File: config.mk
export PLATFORM = asap7
export DESIGN_NAME = control_fsm
export DESIGN_NICKNAME = d
export VERILOG_FILES = /design/src/rtl/control_fsm.sv
export SDC_FILE = /design/constraint.sdc
export NUM_CORES = 1
export LEC_CHECK = 0
export BUFFER_PORTS_ARGS = -buffer_cell BUFx2_ASAP7_75t_R
export CORE_MARGIN = 2
export CORE_UTILIZATION = 53
export CORNER = BC
export DETAILED_ROUTE_END_ITERATION = 8
export PLACE_DENSITY = 0.91
export SYNTH_ARGS = -nofsm -noshare
export SYNTH_HDL_FRONTEND = slang
export SYNTH_SLANG_ARGS = --single-unit
File: constraint.sdc
# times in ps, capacitances in fF
create_clock -name clk -period 540 [get_ports clk]
set_input_delay 54 -clock clk [delete_from_list [all_inputs] [get_ports clk]]
set_output_delay 54 -clock clk [all_outputs]
set_load 0.5 [all_outputs]
File: src/rtl/control_fsm.sv
// Multi-cycle LEGv8 control sequencer: decodes instruction[31:21] and walks the datapath through
// FETCH/DECODE/EXEC/MEM/WB/BR, trapping on illegal opcodes or memory timeouts. Optional: CTRL_PERF_EN.
module control_fsm #(
  parameter int unsigned MEM_TIMEOUT = 15
) (
  input  logic        clk,
  input  logic        rst,
  input  logic [31:0] instruction,
  input  logic        Z,
  input  logic        mem_ready,
  output logic        rstPC,
  output logic        wPC,
  output logic        ir_load,
  output logic        regMux_selector,
  output logic        wRegbank,
  output logic        aluMUX_selector,
  output logic [3:0]  opAlu,
  output logic        jumpMUX_selector,
  output logic        readMem,
  output logic        writeMem,
  output logic        Mem_selector,
  output logic        illegal,
`ifdef CTRL_PERF_EN
  output logic [31:0] cycle_cnt,
  output logic [31:0] retired_cnt,
`endif
  output logic [2:0]  state_dbg
);

  typedef enum logic [2:0] {
    S_RST, S_FETCH, S_DECODE, S_EXEC, S_MEM, S_WB, S_BR, S_TRAP
  } state_t;

  typedef enum logic [2:0] {
    OP_ADD, OP_SUB, OP_AND, OP_ORR, OP_LDUR, OP_STUR, OP_CBZ, OP_B
  } op_t;

  localparam logic [7:0] TIMEOUT_LAST = 8'(MEM_TIMEOUT - 1);

  state_t     state_q, state_d;
  op_t        op_q, op_d, dec_op, cur_op;
  logic       dec_ok;
  logic [7:0] cnt_q, cnt_d;
  logic       illegal_q, illegal_d;
  logic       sel_active;
  logic       unused_fields;

  assign unused_fields = ^instruction[20:0];

  always_comb begin
    dec_ok = 1'b1;
    dec_op = OP_ADD;
    if      (instruction[31:21] == 11'b10001011000) dec_op = OP_ADD;
    else if (instruction[31:21] == 11'b11001011000) dec_op = OP_SUB;
    else if (instruction[31:21] == 11'b10001010000) dec_op = OP_AND;
    else if (instruction[31:21] == 11'b10101010000) dec_op = OP_ORR;
    else if (instruction[31:21] == 11'b11111000010) dec_op = OP_LDUR;
    else if (instruction[31:21] == 11'b11111000000) dec_op = OP_STUR;
    else if (instruction[31:24] == 8'b10110100)     dec_op = OP_CBZ;
    else if (instruction[31:26] == 6'b000101)       dec_op = OP_B;
    else                                            dec_ok = 1'b0;
  end

  // The instruction word is only trusted during DECODE; later states use the latched class.
  assign cur_op = (state_q == S_DECODE) ? dec_op : op_q;
  assign op_d   = (state_q == S_DECODE) ? dec_op : op_q;

  always_comb begin
    state_d = state_q;
    cnt_d   = 8'd0;
    unique case (state_q)
      S_RST:    state_d = S_FETCH;
      S_FETCH:  state_d = S_DECODE;
      S_DECODE: begin
        if (!dec_ok)              state_d = S_TRAP;
        else if (dec_op == OP_B)  state_d = S_BR;
        else                      state_d = S_EXEC;
      end
      S_EXEC: begin
        if (op_q == OP_LDUR || op_q == OP_STUR) state_d = S_MEM;
        else if (op_q == OP_CBZ)                state_d = S_BR;
        else                                    state_d = S_WB;
      end
      S_MEM: begin
        // mem_ready in the last allowed cycle still completes the access
        if (mem_ready)                  state_d = (op_q == OP_LDUR) ? S_WB : S_FETCH;
        else if (cnt_q == TIMEOUT_LAST) state_d = S_TRAP;
        else                            cnt_d   = cnt_q + 8'd1;
      end
      S_WB:     state_d = S_FETCH;
      S_BR:     state_d = S_FETCH;
      S_TRAP:   state_d = S_TRAP;
      default:  state_d = S_RST;
    endcase
    if (rst) begin
      state_d = S_RST;
      cnt_d   = 8'd0;
    end
  end

  assign illegal_d = (state_d == S_TRAP) || (illegal_q && !rst);

  always_ff @(posedge clk) begin
    if (rst) begin
      state_q   <= S_RST;
      op_q      <= OP_ADD;
      cnt_q     <= 8'd0;
      illegal_q <= 1'b0;
    end else begin
      state_q   <= state_d;
      op_q      <= op_d;
      cnt_q     <= cnt_d;
      illegal_q <= illegal_d;
    end
  end

  always_comb begin
    sel_active       = (state_q == S_EXEC) || (state_q == S_MEM) || (state_q == S_WB) ||
                       (state_q == S_BR) || (state_q == S_DECODE && dec_ok);
    rstPC            = (state_q == S_RST);
    ir_load          = (state_q == S_FETCH);
    regMux_selector  = sel_active && (cur_op == OP_CBZ || cur_op == OP_STUR);
    aluMUX_selector  = sel_active && (cur_op == OP_LDUR || cur_op == OP_STUR);
    Mem_selector     = sel_active && (cur_op == OP_LDUR);
    opAlu            = 4'b0000;
    if (sel_active) begin
      unique case (cur_op)
        OP_SUB:           opAlu = 4'b0110;
        OP_AND, OP_B:     opAlu = 4'b0000;
        OP_ORR:           opAlu = 4'b0001;
        OP_CBZ:           opAlu = 4'b0111;
        default:          opAlu = 4'b0010;
      endcase
    end
    jumpMUX_selector = (state_q == S_BR) && (op_q == OP_B || (op_q == OP_CBZ && Z));
    readMem          = (state_q == S_MEM) && (op_q == OP_LDUR);
    writeMem         = (state_q == S_MEM) && (op_q == OP_STUR);
    // A reset arriving mid-instruction must not let the instruction retire.
    wRegbank         = !rst && (state_q == S_WB);
    wPC              = !rst && ((state_q == S_WB) || (state_q == S_BR) ||
                                (writeMem && mem_ready));
    illegal          = illegal_q;
    state_dbg        = state_q;
  end

`ifdef CTRL_PERF_EN
  logic [31:0] cycle_cnt_q, cycle_cnt_d, retired_cnt_q, retired_cnt_d;

  always_comb begin
    cycle_cnt_d   = cycle_cnt_q + ((state_q != S_RST) ? 32'd1 : 32'd0);
    retired_cnt_d = retired_cnt_q + (wPC ? 32'd1 : 32'd0);
  end

  always_ff @(posedge clk) begin
    if (rst) begin
      cycle_cnt_q   <= 32'd0;
      retired_cnt_q <= 32'd0;
    end else begin
      cycle_cnt_q   <= cycle_cnt_d;
      retired_cnt_q <= retired_cnt_d;
    end
  end

  assign cycle_cnt   = cycle_cnt_q;
  assign retired_cnt = retired_cnt_q;
`endif

endmodule

File: asap7_excerpts/config.mk
# Excerpt of asap7/config.mk
# A value set with ?= is a default, which the design's own settings replace.
export DONT_USE_CELLS          = *x1p*_ASAP7* *xp*_ASAP7*
export DONT_USE_CELLS          += SDF* ICG*
export IO_PLACER_H             ?= M4
export IO_PLACER_V             ?= M5
export PLACE_DENSITY ?= 0.60
export MIN_ROUTING_LAYER       ?= M2
export MIN_CLK_ROUTING_LAYER   ?= M4
export MAX_ROUTING_LAYER       ?= M7
File: asap7_excerpts/tech.lef
# Excerpt of asap7/lef/asap7_tech_1x_201209.lef
LAYER M2
  TYPE ROUTING ;
  DIRECTION HORIZONTAL ;
  WIDTH 0.018 ;
  PITCH 0.045 0.036 ;
END M2
LAYER M3
  TYPE ROUTING ;
  DIRECTION VERTICAL ;
  PITCH 0.036 ;
  WIDTH 0.018 ;
END M3
LAYER M4
  TYPE ROUTING ;
  DIRECTION HORIZONTAL ;
  PITCH 0.048 ;
  WIDTH 0.024 ;
END M4
LAYER M5
  TYPE ROUTING ;
  DIRECTION VERTICAL ;
  PITCH 0.048 ;
  WIDTH 0.024 ;
END M5
LAYER M6
  TYPE ROUTING ;
  DIRECTION HORIZONTAL ;
  PITCH 0.064 ;
  WIDTH 0.032 ;
END M6
LAYER M7
  TYPE ROUTING ;
  DIRECTION VERTICAL ;
  PITCH 0.064 ;
  WIDTH 0.032 ;
  TYPE ROUTING ;
  DIRECTION VERTICAL ;
END M7
# Excerpt of asap7/lef/asap7sc7p5t_28_R_1x_220121a.lef
SITE asap7sc7p5t
  CLASS CORE ;
  SIZE 0.054 BY 0.270 ;
END asap7sc7p5t
File: asap7_excerpts/setRC.tcl
# Excerpt of asap7/setRC.tcl
# Resistance in kohm and capacitance in fF, per um of wire. Final timing uses extracted values instead.
set_layer_rc -layer M2 -resistance 4.62311E-02 -capacitance 1.84542E-01
set_layer_rc -layer M3 -resistance 3.63251E-02 -capacitance 1.53955E-01
set_layer_rc -layer M4 -resistance 2.03083E-02 -capacitance 1.89434E-01
set_layer_rc -layer M5 -resistance 1.93005E-02 -capacitance 1.71593E-01
set_layer_rc -layer M6 -resistance 1.18619E-02 -capacitance 1.76146E-01
set_layer_rc -layer M7 -resistance 1.25311E-02 -capacitance 1.47030E-01
set_wire_rc -signal -resistance 3.23151E-02 -capacitance 1.73323E-01
set_wire_rc -clock -resistance 5.13971E-02 -capacitance 1.44549E-01
File: asap7_excerpts/cells.lib
/* Parts of the Liberty data used for synthesis and timing (excerpt, values as in the source). It
   holds, for a selection of cell families, the type with the most instances after synthesis (run
   1). Some cells of the worst setup path after synthesis (run 1) are included. Delay tables are
   given for some arcs of that path. Of an arc's conditions, only those that set its delay on the
   path are kept. Further tables are examples, with their first few index points only. All files
   have the units and conditions of the first. Everything else is left out. */
/* asap7/lib/NLDM/asap7sc7p5t_AO_RVT_FF_nldm_211120.lib.gz */
library (asap7sc7p5t_AO_RVT_FF_nldm_211120) {
  delay_model : table_lookup;
  capacitive_load_unit (1,ff);
  leakage_power_unit : "1pW";
  time_unit : "1ps";
  voltage_unit : "1V";
  nom_temperature : 0;
  nom_voltage : 0.77;
  operating_conditions (PVT_0P77V_0C) {
    process : 1;
    temperature : 0;
    voltage : 0.77;
  }
  lu_table_template (delay_template_7x7_x1) {
    variable_1 : input_net_transition;
    variable_2 : total_output_net_capacitance;
  }
  cell (AOI22x1_ASAP7_75t_R) {
    area : 0.1458;
    pin (Y) {
      direction : output;
      function : "(!A1 * !B1) + (!A1 * !B2) + (!A2 * !B1) + (!A2 * !B2)";
      max_capacitance : 46.08;
      timing () {
        related_pin : "B2";
        timing_sense : negative_unate;
        timing_type : combinational;
        when : "(!A1 * A2 * B1)";
        cell_rise (delay_template_7x7_x1) {
          index_1 ("5, 10, 20, 40, 80, 160, 320");
          index_2 ("0.72, 1.44, 2.88, 5.76, 11.52, 23.04, 46.08");
          values ( \
            "8.82353, 10.7459, 14.4873, 21.8617, 36.4921, 65.6626, 123.955", \
            "9.95373, 11.8858, 15.6784, 23.0771, 37.7495, 66.9297, 125.221", \
            "11.7373, 13.9748, 17.9978, 25.4459, 40.1544, 69.3536, 127.648", \
            "14.4837, 17.0654, 21.7489, 30.031, 44.9122, 74.0008, 132.465", \
            "18.3276, 21.637, 27.3023, 37.181, 53.9483, 83.8949, 142.051", \
            "24.0341, 28.1543, 35.3987, 47.7558, 67.9723, 101.755, 161.793", \
            "32.2592, 37.8004, 47.3151, 62.8638, 88.1545, 128.761, 198.078" \
          );
        }
      }
    }
    pin (A1) {
      direction : input;
      capacitance : 1.19891;
      rise_capacitance : 1.19891;
      fall_capacitance : 1.18192;
    }
    pin (A2) {
      direction : input;
      capacitance : 1.33496;
      rise_capacitance : 1.33496;
      fall_capacitance : 1.33453;
    }
    pin (B1) {
      direction : input;
      capacitance : 1.10319;
      rise_capacitance : 1.10246;
      fall_capacitance : 1.10319;
    }
    pin (B2) {
      direction : input;
      capacitance : 1.24856;
      rise_capacitance : 1.23395;
      fall_capacitance : 1.24856;
    }
  }
}
/* asap7/lib/NLDM/asap7sc7p5t_INVBUF_RVT_FF_nldm_220122.lib.gz */
library (asap7sc7p5t_INVBUF_RVT_FF_nldm_211120) {
  cell (INVx1_ASAP7_75t_R) {
    area : 0.04374;
    leakage_power () {
      value : 32.6162;
    }
    pin (Y) {
      direction : output;
      function : "!A";
      max_capacitance : 46.08;
    }
    pin (A) {
      direction : input;
      capacitance : 0.683716;
      rise_capacitance : 0.683678;
      fall_capacitance : 0.683716;
    }
  }
}
/* asap7/lib/NLDM/asap7sc7p5t_OA_RVT_FF_nldm_211120.lib.gz */
library (asap7sc7p5t_OA_RVT_FF_nldm_211120) {
  lu_table_template (delay_template_7x7_x1) {
    variable_1 : input_net_transition;
    variable_2 : total_output_net_capacitance;
  }
  cell (OA211x2_ASAP7_75t_R) {
    area : 0.11664;
    pin (Y) {
      direction : output;
      function : "(A1 * B * C) + (A2 * B * C)";
      max_capacitance : 92.16;
      timing () {
        related_pin : "C";
        timing_sense : positive_unate;
        timing_type : combinational;
        when : "(A1 * A2 * B)";
        cell_fall (delay_template_7x7_x1) {
          index_1 ("5, 10, 20, 40, 80, 160, 320");
          index_2 ("1.44, 2.88, 5.76, 11.52, 23.04, 46.08, 92.16");
          values ( \
            "27.1437, 30.0481, 34.6625, 42.3958, 56.3538, 83.3534, 137.074", \
            "28.6706, 31.5883, 36.2155, 43.9349, 57.895, 84.929, 138.605", \
            "31.9513, 34.8739, 39.486, 47.2416, 61.2327, 88.2592, 141.959", \
            "39.046, 41.9706, 46.5695, 54.2892, 68.2576, 95.2904, 148.977", \
            "51.105, 54.2167, 59.0118, 66.8086, 80.8461, 107.709, 161.442", \
            "68.6112, 72.0345, 77.2663, 85.5249, 99.8177, 126.838, 180.398", \
            "94.7547, 98.6063, 104.514, 113.382, 128.08, 155.176, 208.584" \
          );
        }
      }
    }
    pin (A1) {
      direction : input;
      capacitance : 0.541166;
      rise_capacitance : 0.536639;
      fall_capacitance : 0.541166;
    }
    pin (A2) {
      direction : input;
      capacitance : 0.570419;
      rise_capacitance : 0.570067;
      fall_capacitance : 0.570419;
    }
    pin (B) {
      direction : input;
      capacitance : 0.437017;
      rise_capacitance : 0.437017;
      fall_capacitance : 0.430291;
    }
    pin (C) {
      direction : input;
      capacitance : 0.447261;
      rise_capacitance : 0.447261;
      fall_capacitance : 0.439142;
    }
  }
}
/* asap7/lib/NLDM/asap7sc7p5t_SIMPLE_RVT_FF_nldm_211120.lib.gz */
library (asap7sc7p5t_SIMPLE_RVT_FF_nldm_250407) {
  cell (AND3x1_ASAP7_75t_R) {
    area : 0.08748;
    cell_leakage_power : 64.4823;
    leakage_power () {
      value : 64.4823;
    }
    pin (Y) {
      direction : output;
      function : "(A * B * C)";
      max_capacitance : 46.08;
    }
    pin (A) {
      direction : input;
      capacitance : 0.653322;
      rise_capacitance : 0.652422;
      fall_capacitance : 0.653322;
    }
    pin (B) {
      direction : input;
      capacitance : 0.612447;
      rise_capacitance : 0.612447;
      fall_capacitance : 0.601276;
    }
    pin (C) {
      direction : input;
      capacitance : 0.645417;
      rise_capacitance : 0.645417;
      fall_capacitance : 0.633478;
    }
  }
  cell (NAND2x1_ASAP7_75t_R) {
    area : 0.08748;
    cell_leakage_power : 73.0228;
    leakage_power () {
      value : 73.0228;
    }
    pin (Y) {
      direction : output;
      function : "(!A) + (!B)";
      max_capacitance : 46.08;
    }
    pin (A) {
      direction : input;
      capacitance : 1.07898;
      rise_capacitance : 1.07898;
      fall_capacitance : 1.04531;
    }
    pin (B) {
      direction : input;
      capacitance : 1.08055;
      rise_capacitance : 1.07894;
      fall_capacitance : 1.08055;
    }
  }
  cell (OR3x1_ASAP7_75t_R) {
    area : 0.08748;
    cell_leakage_power : 72.8067;
    leakage_power () {
      value : 72.8067;
    }
    pin (Y) {
      direction : output;
      function : "(A) + (B) + (C)";
      max_capacitance : 46.08;
    }
    pin (A) {
      direction : input;
      capacitance : 0.653695;
      rise_capacitance : 0.653695;
      fall_capacitance : 0.652467;
    }
    pin (B) {
      direction : input;
      capacitance : 0.613187;
      rise_capacitance : 0.60146;
      fall_capacitance : 0.613187;
    }
    pin (C) {
      direction : input;
      capacitance : 0.646268;
      rise_capacitance : 0.633163;
      fall_capacitance : 0.646268;
    }
  }
}
/* asap7/lib/NLDM/asap7sc7p5t_SEQ_RVT_FF_nldm_220123.lib */
library (asap7sc7p5t_SEQ_RVT_FF_nldm_220123) {
  power_lut_template (passive_power_template_7x1) {
    variable_1 : input_transition_time;
  }
  cell (DFFHQNx1_ASAP7_75t_R) {
    area : 0.2916;
    leakage_power () {
      value : 150.698;
    }
    pin (QN) {
      direction : output;
      function : "IQN";
      max_capacitance : 46.08;
    }
    pin (CLK) {
      direction : input;
      capacitance : 0.52201;
      rise_capacitance : 0.517449;
      fall_capacitance : 0.52201;
      internal_power () {
        when : "(!D * !QN)";
        fall_power (passive_power_template_7x1) {
          index_1 ("5, 10, 20");
          values ( \
            "0.729938, 0.724046, 0.718802" \
          );
        }
      }
    }
    pin (D) {
      direction : input;
      capacitance : 0.62135;
      rise_capacitance : 0.62135;
      fall_capacitance : 0.619256;
    }
    ff (IQN,IQNN) {
      clocked_on : "CLK";
      next_state : "!D";
    }
  }
}
# After elaboration in Yosys (flattened, before gate mapping)
# Cells that the tools add are included.
# totals
ff_bits	15
in_bits	36
out_inout_bits	18
wordCells	91
# op_classes
n_addsub	1
eq_ne	29
mux	28
bitwise_logic	1
n_reduce_logical	28
# op_table
cell	count
$eq A11 B11 Y1 const B	6
$mux W3	16
$eq A3 B3 Y1 const B	14
$pmux W3 S6	1
$eq A3 B2 Y1 const B	4
$logic_and A1 B1 Y1	12
$pmux W3 S4	1
$logic_or A1 B1 Y1	11
$add A8 B1 Y8 const B	1
$eq A8 B4 Y1 const B	1
$eq A8 B8 Y1 const B	1
$mux W1	8
$eq A3 B1 Y1 const B	2
$eq A6 B3 Y1 const B	1
$mux W2	2
$reduce_or A4 Y1	1
$logic_not A3 Y1	1
$reduce_or A3 Y1	1
$reduce_or A2 Y1	1
$logic_not A1 Y1	1
$not A1 Y1	1

# Depth between registers and ports, before layout
# Gate-level depths: netlist (run 1).
# depth
word_depth	16
mapped_depth	8
depth_no_buf	6

# Worst setup path before layout (run 1)
# Ideal clock, no wire load.
# synth_timing
path_type	input to output
start	input instruction[30]
end	output regMux_selector
t_arrival_ps	210.3
required_time_ps	486.0
setup_slack_ps	275.7
stages	7
n_path_buf	1
cell_sequence	OR2x2 OR5x1 BUFx3 OA211x2 AOI22x1 XNOR2x1 AND3x2
# synth_between
elab_chain_len	13
word_cells_on_any_way	31
cone_classes	eq/ne: 10; mux: 17; reduce/logical: 4
# synth_rtl
item	line_no	text
from (decl)	8	input logic [31:0] instruction,
$eq A6 B3 Y1	60	else if (instruction[31:26] == 6'b000101) dec_op = OP_B;
$mux W3	60	
$mux W3	59	else if (instruction[31:24] == 8'b10110100) dec_op = OP_CBZ;
$mux W3	58	else if (instruction[31:21] == 11'b11111000000) dec_op = OP_STUR;
$mux W3	57	else if (instruction[31:21] == 11'b11111000010) dec_op = OP_LDUR;
$mux W3	56	else if (instruction[31:21] == 11'b10101010000) dec_op = OP_ORR;
$mux W3	55	else if (instruction[31:21] == 11'b10001010000) dec_op = OP_AND;
$mux W3	54	else if (instruction[31:21] == 11'b11001011000) dec_op = OP_SUB;
$mux W3	53	if (instruction[31:21] == 11'b10001011000) dec_op = OP_ADD;
$mux W3	--	
$eq A3 B3 Y1	122	regMux_selector = sel_active && (cur_op == OP_CBZ || cur_op == OP_STUR);
$logic_or A1 B1 Y1	122	
$logic_and A1 B1 Y1 (*)	122	
to (decl)	14	output logic regMux_selector,
# Mark *: on every way between the ends. The rest lies on a longest branch, timed or not.

# Worst setup path in the final report (run 1)
# layout_timing
start	register state_q[2], in the netlist state_dbg[2]
end	output opAlu[0]
# layout_between
elab_chain_len	6
word_cells_on_any_way	19
cone_classes	eq/ne: 10; mux: 3; reduce/logical: 6
# layout_rtl
item	line_no	text
from (decl)	40	state_t state_q, state_d;
from (signal assigned)	110	state_q <= state_d;
$eq A3 B2 Y1, or another cell as far along	65, 119	
$mux W3 or $logic_or A1 B1 Y1 (tied branches)	--	
$eq A3 B2 Y1, or another cell as far along	127	unique case (cur_op)
$reduce_or A2 Y1 or $logic_or A1 B1 Y1 (tied branches)	127, 118	
$pmux W3 S4 or $logic_or A1 B1 Y1 (tied branches)	127, 119	
$mux W3 (*)	126	if (sel_active) begin
to (decl)	17	output logic [3:0] opAlu,
# Marked as above.

# Use of the excerpt's cells after synthesis (run 1)
# synth_cells_by_type
cell	count	total_area_um2
INVx1	18	0.787
DFFHQNx1	15	4.374
AND3x1	13	1.137
OR3x1	13	1.137
NAND2x1	10	0.875
AOI22x1	2	0.292
OA211x2	2	0.233
other types (25)	73	7.902
total	146	16.738

# Slew, load and delay along the worst setup path after synthesis (run 1)
# Ideal clock, no wire load.
# synth_path_start
path_type	input to output
port_arrival_ps	54.0
# synth_path_arcs
cell	arc	edges	input_transition_ps	fanout	load_fF	cell_delay_ps	t_out_ps
OR2x2	A to Y	fall to fall	0.0	1	0.56	13.9	67.9
OR5x1	E to Y	fall to fall	5.8	1	0.69	31.5	99.5
BUFx3	A to Y	fall to fall	11.2	5	4.79	17.6	117.0
OA211x2	C to Y	fall to fall	11.3	2	1.71	29.6	146.7
AOI22x1	B2 to Y	fall to rise	12.0	5	4.91	21.4	168.0
XNOR2x1	A to Y	rise to rise	39.1	1	0.65	21.7	189.7
AND3x2	C to Y	rise to rise	17.0	1	0.50	20.5	210.3
# synth_path_end
t_arrival_ps	210.3
required_time_ps	486.0
setup_slack_ps	275.7

==> results of run 1 <==
[Yosys cell counts, types with 4 or more instances]
cell type  number
INVx1          18
DFFHQNx1       15
AND3x1         13
OR3x1          13
AND2x2         10
NAND2x1        10
AO21x1          6
BUFx2           6
OR2x2           5
OR4x1           5
NOR2x1          4
NOR3x1          4
OA21x2          4
[registers in the layout, indices dropped and copies added (netlist names)]
name,count
state_dbg,3
op_q,3
cnt_q,8
illegal,1
[per-stage QoR]
step	setup WS (ps)	power (µW)	utilization
floorplan	276	199	-
global placement	234	214	0.649
detailed placement	233	217	0.649
CTS	214	239	0.659
global route	205	248	0.659
finish	211	238	0.659
[cell families (layout without fill, tap and decap cells)]
| group | count (synthesis) | after routing | synth area share |
|---|---|---|---|
| buffers and inverters | 26 | 53 | 0.0871 |
| AOI/OAI and AO/OA | 25 | 25 | 0.178 |
| DFF | 15 | 15 | 0.261 |
| xor gates and xnor gates | 5 | 5 | 0.0488 |
| other | 1 | 1 | 0.00261 |
| and+or+nand+nor | 74 | 74 | 0.422 |
[final cells by class]
class,instances,share of cell area
inverter,18,0.0398
tap,40,0.0590
clock buffer,4,0.0147
timing repair buffer,31,0.114
tie,1,0.00221
sequential,15,0.221
multi-input combinational,104,0.549
[path summary, 6_finish.rpt]
kind | cells past startpoint | to | slack (ps)
max reg2reg | 5 | op_q[2] | 331
min | 2 | state_dbg[1] | 37
min reg2reg | 2 | illegal | 48
max | 6 | opAlu[0] | 211
[routing by layer]
layer,vias to the layer above,routed length (µm),GRT usage
M1,564,-,-
M2,714,116,0.0877
M3,80,172,0.0978
M4,24,26,0.0140
M5,0,31,0.0264
M6,0,0,0
M7,-,0,0
[cells in the final DEF (no fill, tap or decap), types with 3 or more instances in the layout]
cell type	n
BUFx2	35
XOR2x2	3
OR2x2	5
OR5x1	3
NOR3x1	4
AO22x1	3
NAND2x1	10
DFFHQNx1	15
OR3x1	13
NOR2x1	4
AND4x1	3
AND3x1	13
OR4x1	5
AND5x1	3
OA21x2	4
INVx1	18
AO21x1	6
AND2x2	10
[where the power goes]
group	switching, µW	internal, µW	leakage, µW
Sequential	21.0	57.5	0.00246
Combinational	64.7	72.1	0.00934
Clock	13.2	9.87	0.000174
[worst max-delay path, stage by stage (launching register included)]
cell and delay [ps]:
DFFHQNx1 70, INVx1 24, OR3x1 40, AO32x1 48, XNOR2x2 26, AND3x1 17, BUFx2 13
==> results.toml, run 1 <==
[min_path]
hold_class = "input port to flop"
hold_start = "rst"

[synth]
synthFlopType = "DFFHQNx1"
ys_top_cells_by_area = "DFFHQNx1, AND3x1, OR3x1, AND2x2, NAND2x1"
synth_seq_cells = 15
syn_inst = 146
ys_types = 32
yosysTopAreaCellShare = 0.261
synthesis.nets = 182
yosysSeqAreaShare = 0.261
synth_area_um2 = 16.7
syn_area_per_cell_um2 = 0.115
netlist.top_cell.by_area = "DFFHQNx1"
synthArstFlopShare = 0
yosys_warnings = 1

[drt]
ant_nets = 0
drtIter0Drc = 34
drtPass1Iterations = 3
avgRoutedWirePerCell_um = 1.62
drc_errors = 0
wl_um = 346
vias = 1382
avgViaCountPerCell = 6.49

[grt]
grt_pass1_wl_um = 563
grt_overflow = 0
grtUsageTotal = 0.0465
grt_max_degree = 14
grt_pass1_vias = 1279

[clock_tree]
cts_max_level = 1
hold_buffers = 0
cts_resized = 0
cts_setup_buffers = 0
clockBufferDepth = 2
numCtsBuffers = 3
cts_root_buf = "BUFx2"
cts_tree = "done"
cts_sinks = 15
clk_pin_slew_ps = 19
clock_latency_ps = 32

[placed_design]
dpl-instance-area_um2 = 19.5
io_buffers = 31
post-dp-hpwl_um = 292
place_congestion = 0.477
place_inst = 209

[power]
p_per_area_mw_per_mm2 = 12100
ir_worst_vdd_v = 0.00579
p_leak_uw = 0.0120

[sta]
maxSlewViolCount = 0
finalSetupTns_ps = 0
hold_ws_ps = 36.6
rsz0062_at_grt = "false"
setup_violations = 0
fmax_mhz = 3040
report.final.hold_viol_count = 0
finalCriticalPeriod_ps = 329
slew_headroom = 0.756
tightest_slew_ps = 78.0
fin_worst_skew_ps = 2.13
min_period_over_period = 0.608

[floorplan]
die_w_um = 9.62
dieHeight_um = 9.62
io_pins = 54
row_count = 20
dieArea_um2 = 92.5
core_um2 = 30.0
initial_core_util = 0.557

[worst_setup_path]
cp-startpoint = "state_dbg[2]"
crit_arrival_ps = 275
worstPathMaxFanout = 13
endpoint_kind = "output port"
worst-setup-path-type = "flop to output port"
r2r-start = "state_dbg[2]"
startpoint_type = "flop"
required_ps = 486

[flow_run]
maxCapViolCount = 0

[cells_and_area]
seq_area_um2 = 4.37
multi_input_area_um2 = 10.9
fillers = 157
syn_to_final_growth_pct = 18.2
n_antenna_cell = 0
final_cells = 213
postLayoutCellArea_um2 = 19.8
drive_above_1_share = 0.358
nets = 210

[run_status]
outcome = "complete, no violations"
Note: power is estimated with default switching activity, not from simulation.
==> run 2, diff against run 1 <==
--- a/config.mk
+++ b/config.mk
@@ -7,10 +7,10 @@
 export LEC_CHECK = 0
 export BUFFER_PORTS_ARGS = -buffer_cell BUFx2_ASAP7_75t_R
 export CORE_MARGIN = 2
-export CORE_UTILIZATION = 53
+export CORE_UTILIZATION = 49
 export CORNER = BC
 export DETAILED_ROUTE_END_ITERATION = 8
-export PLACE_DENSITY = 0.91
+export PLACE_DENSITY = 0.86
 export SYNTH_ARGS = -nofsm -noshare
 export SYNTH_HDL_FRONTEND = slang
 export SYNTH_SLANG_ARGS = --single-unit
==> constraint.sdc (replaced) <==
# times in ps, capacitances in fF
create_clock -name clk -period 340 [get_ports clk]
set_input_delay 34 -clock clk [delete_from_list [all_inputs] [get_ports clk]]
set_output_delay 34 -clock clk [all_outputs]
set_load 0.5 [all_outputs]
==> run 2 against run 1 <==
  * Via count grew 2.5%
  * Register-to-register slack worse by 190 ps
  * Critical path depth increased by 1
  * Flip-flop and latch count unchanged
  * Clock power increased by 130%
  * Global-route usage fell by 0.25 points
  * Wire length is 1.4% higher
  * Worst setup slack lost 160 ps
  * Worst hold slack worse by 20 ps
  * Non-clock buffer count increased by 3
  * Final cell count grew 2.3%
==> results.toml, run 2 (synthesized netlist as in run 1, its figures left out) <==
[run_status]
outcome = "complete, no violations"

[drt]
wl_m3_um = 180
wl_um = 351
wl_m2_um = 125
drtPass1Iterations = 3
avgViaCountPerCell = 6.50
drc_errors = 0
avgRoutedWirePerCell_um = 1.61
drtIter0Drc = 48
dr_wl_m4_um = 23
vias = 1417
ant_nets = 0

[grt]
grt_pass1_vias = 1295
grt_max_degree = 14
grt_overflow = 0
grtUsageTotal = 0.0440
grt_pass1_wl_um = 585

[worst_setup_path]
crit_buf_inv = 3
required_ps = 306
cpMaxStageDelayCell = "AO32x1"
endpoint_kind = "output port"
crit_arrival_ps = 255
critical_path.cell_chain = "BUFx3, INVx1, OR3x1, AO32x1, XNOR2x2, AND3x1, BUFx2"
crit_family = "simple AND/OR/NAND/NOR gates"
worst-setup-path-type = "flop to output port"
startpoint_type = "flop"
worstPathMaxFanout = 13
cp_slowest_stage_delay_ps = 48

[cells_and_area]
syn_to_final_growth_pct = 21.1
nets = 213
final_cells = 218
layout_common_cells = "BUFx2, INVx1, DFFHQNx1, AND3x1, OR3x1"
n_antenna_cell = 0
seq_area_um2 = 4.37
multi_input_area_um2 = 10.9
largest_reg_flops = 8
final_common_cell = "BUFx2"
regMostFlops = "cnt_q"
fillers = 164
drive_above_1_share = 0.369
final_util = 0.619
postLayoutCellArea_um2 = 20.3

[placed_design]
dpl-instance-area_um2 = 19.8
post-dp-hpwl_um = 297
place_inst = 214
io_buffers = 31
place_congestion = 0.476

[clock_tree]
cts_root_buf = "BUFx2"
numCtsBuffers = 3
clockBufferDepth = 2
clk_pin_slew_ps = 20
clock_latency_ps = 32
cts_resized = 0
cts_max_level = 1
cts_sinks = 15
cts_tree = "done"
cts_setup_buffers = 0
hold_buffers = 0

[floorplan]
row_count = 21
die_w_um = 9.84
core_um2 = 32.8
dieHeight_um = 9.84
initial_core_util = 0.511
io_pins = 54
dieArea_um2 = 96.9

[min_path]
hold_class = "input port to flop"

[sta]
slew_headroom = 0.833
min_period_over_period = 0.850
finalCriticalPeriod_ps = 289
fmax_mhz = 3460
maxSlewViolCount = 0
rsz0062_at_grt = "false"
finalSetupTns_ps = 0
setup_violations = 0
report.final.hold_viol_count = 0
fin_worst_skew_ps = 2.27
tightest_slew_ps = 53.6

[flow_run]
maxCapViolCount = 0

[power]
p_leak_uw = 0.0125
p_per_area_mw_per_mm2 = 19900
total_power_uw = 403
ir_worst_vdd_v = 0.0104
[run 2: cell count changes in the layout (fill, tap and decap cells not counted)]
cell    change
BUFx12      +1
BUFx3       +3
BUFx2       -1
[run 2: where the power goes]
part | internal [µW] | switching, µW
Clock | 31.7 | 22.3
Sequential | 91.1 | 9.89
Combinational | 121 | 127
[run 2: cell type report]
type                    count  share of cell area
flip-flops and latches     15               0.216
multi-input cells         104               0.536
well taps                  42              0.0604
inverters                  18              0.0388
clock buffers               4              0.0223
tie cells                   1             0.00216
repair buffers             34               0.124
[run 2: metrics by stage]
step           hold slack [ps]  setup WS [ps]
2_1_floorplan             45.5            116
3_3_place_gp              46.8           74.0
3_5_place_dp              47.5           73.4
4_1_cts                   16.0           52.6
5_1_grt                   15.6           44.6
6_report                  16.4           50.9
[run 2: routing by layer]
layer  global-route usage  vias to the layer above  part of all wire
M1                      -                      571                 -
M2                 0.0884                      740              0.36
M3                 0.0922                       84              0.51
M4                 0.0111                       22             0.066
M5                 0.0214                        0             0.063
M6                      0                        0                 0
M7                      0                        -                 0
[run 2: worst paths after layout]
| path | startpoint | endpoint | slack [ps] | cells after the start |
|---|---|---|---|---|
| max | state_dbg[0] | opAlu[0] | 51 | 7 |
| min reg2reg | illegal | illegal | 48 | 2 |
| min | rst | state_dbg[1] | 16 | 2 |
| max reg2reg | cnt_q[0] | cnt_q[7] | 140 | 6 |
==> run 3, diff against run 2 <==
--- a/config.mk
+++ b/config.mk
@@ -7,10 +7,11 @@
 export LEC_CHECK = 0
 export BUFFER_PORTS_ARGS = -buffer_cell BUFx2_ASAP7_75t_R
 export CORE_MARGIN = 2
-export CORE_UTILIZATION = 49
+export CORE_UTILIZATION = 45
 export CORNER = BC
+export CTS_CLUSTER_SIZE = 25
 export DETAILED_ROUTE_END_ITERATION = 8
-export PLACE_DENSITY = 0.86
+export PLACE_DENSITY = 0.8
 export SYNTH_ARGS = -nofsm -noshare
 export SYNTH_HDL_FRONTEND = slang
 export SYNTH_SLANG_ARGS = --single-unit
==> run 3 against run 2 <==
  * Flip-flop and latch count unchanged
  * Critical path type unchanged
  * Critical path depth stayed put
  * Combinational power barely moved
  * Clock-buffer cell count unchanged
  * Sequential power barely moved
  * Die area is 5.2% higher
  * Sequential share of layout area rose by 0.17 points
  * First-iteration DRC count decreased by 52%
  * Wire length up 4.8%
==> results.toml, run 3 (synthesized netlist as in run 1, its figures left out) <==
[floorplan]
die_w_um = 10.1
io_pins = 54
row_count = 21
core_um2 = 34.0
initial_core_util = 0.492
dieHeight_um = 10.1
dieArea_um2 = 102

[power]
clkPwrFrac = 0.094
ir_worst_vdd_v = 0.00421
switching_share = 0.410
total_power_uw = 386
p_leak_uw = 0.0123
p_comb_frac = 0.644
p_per_area_mw_per_mm2 = 19200
p_sw_uw = 158
p_int_uw = 228
p_seq_frac = 0.262

[drt]
ant_nets = 0
wl_m2_um = 139
avgViaCountPerCell = 6.34
drtPass1Iterations = 3
wl_um = 368
avgRoutedWirePerCell_um = 1.69
drc_errors = 0
dr_wl_m4_um = 29
wl_m3_um = 172
vias = 1382
top_layer = "M5"
drtIter0Drc = 23

[worst_setup_path]
startpoint_type = "flop"
required_ps = 306
rrSetupSlack_ps = 140
reg2reg_to = "cnt_q[7]"
endpoint_kind = "output port"
worstPathMaxFanout = 13
worst-setup-path-type = "flop to output port"
crit_arrival_ps = 253
r2r_cells = 6
r2r-start = "cnt_q[1]"

[sta]
slew_headroom = 0.835
fin_worst_skew_ps = 2.10
maxSlewViolCount = 0
finalCriticalPeriod_ps = 287
fmax_mhz = 3480
rsz0062_at_grt = "false"
fin_ws_ps = 53.0
tightest_slew_ps = 52.7
finalSetupTns_ps = 0
report.final.hold_viol_count = 0
min_period_over_period = 0.844
hold_ws_ps = 17.1
setup_violations = 0

[clock_tree]
hold_buffers = 0
numCtsBuffers = 3
cts_resized = 0
clockBufferDepth = 2
clock_latency_ps = 31
cts_root_buf = "BUFx2"
cts_sinks = 15
clk_pin_slew_ps = 19
cts_tree = "done"
cts_max_level = 1
cts_setup_buffers = 0

[min_path]
hold_end = "state_dbg[1]"
hold_start = "rst"
worstHoldPathCells = 2
hold_class = "input port to flop"

[grt]
grt_pass1_wl_um = 579
grtUsageTotal = 0.0425
grt_pass1_vias = 1318
grt_overflow = 0
grt_max_degree = 14

[cells_and_area]
layout_common_cells = "BUFx2, INVx1, DFFHQNx1, AND3x1, OR3x1"
final_cells = 218
nets = 213
drive_above_1_share = 0.369
largest_reg_flops = 8
n_antenna_cell = 0
syn_to_final_growth_pct = 20.1
regMostFlops = "cnt_q"
final_common_cell = "BUFx2"

[placed_design]
post-dp-hpwl_um = 309
place_inst = 214
post-place-ws_ps = 73.6
io_buffers = 31
place_congestion = 0.500

[run_status]
outcome = "complete, no violations"

[flow_run]
maxCapViolCount = 0
## run 3: cell count changes in the layout (fill, tap and decap cells not counted)
cell,previous run,this run
BUFx12,1,0
BUFx2,34,35
## run 3: per-layer routing
layer / track usage / up-vias
M4: 0.0141 / 21
M5: 0.0199 / 0
M3: 0.0824 / 72
M2: 0.0913 / 719
M1: - / 570
M7: 0 / -
M6: 0 / 0
## run 3: area by class of cell
class	count	area, µm²
Clock buffer	4	0.292
Multi-Input combinational cell	104	10.9
Sequential cell	15	4.37
Timing Repair Buffer	34	2.52
Tie cell	1	0.0437
Fill cell	210	13.9
Tap cell	42	1.22
Inverter	18	0.787
## run 3: through the flow
step / area [µm²] / util
floorplan: 16.7 / -
global placement: 19.8 / 0.583
detailed placement: 19.8 / 0.583
CTS: 20.1 / 0.592
global route: 20.1 / 0.592
finish: 20.1 / 0.592
## run 3: power by group through the flow
stage | combinational [µW] | sequential (µW) | clock [µW]
after global routing | 261 | 102 | 38.5
after floorplan | 209 | 107 | 0
after detailed placement | 248 | 104 | 0
final | 249 | 101 | 36.4
after CTS | 249 | 101 | 36.6
after global placement | 245 | 104 | 0
## run 3: worst max-delay path by stage
stage / startpoint / cells after the start / end / slack, ps
global placement: instruction[30] / 8 / opAlu[0] / 74
detailed placement: instruction[30] / 8 / regMux_selector / 74
CTS: state_dbg[2] / 7 / opAlu[0] / 53
finish: state_dbg[2] / 7 / opAlu[0] / 53
floorplan: instruction[30] / 7 / regMux_selector / 116
global route: state_dbg[2] / 7 / opAlu[0] / 43
## run 3: critical path: stages, from the launching register on
cell,delay [ps]
DFFHQNx1,38
BUFx3,23
INVx1,16
OR3x1,38
AO32x1,49
XNOR2x2,26
AND3x1,17
BUFx2,13
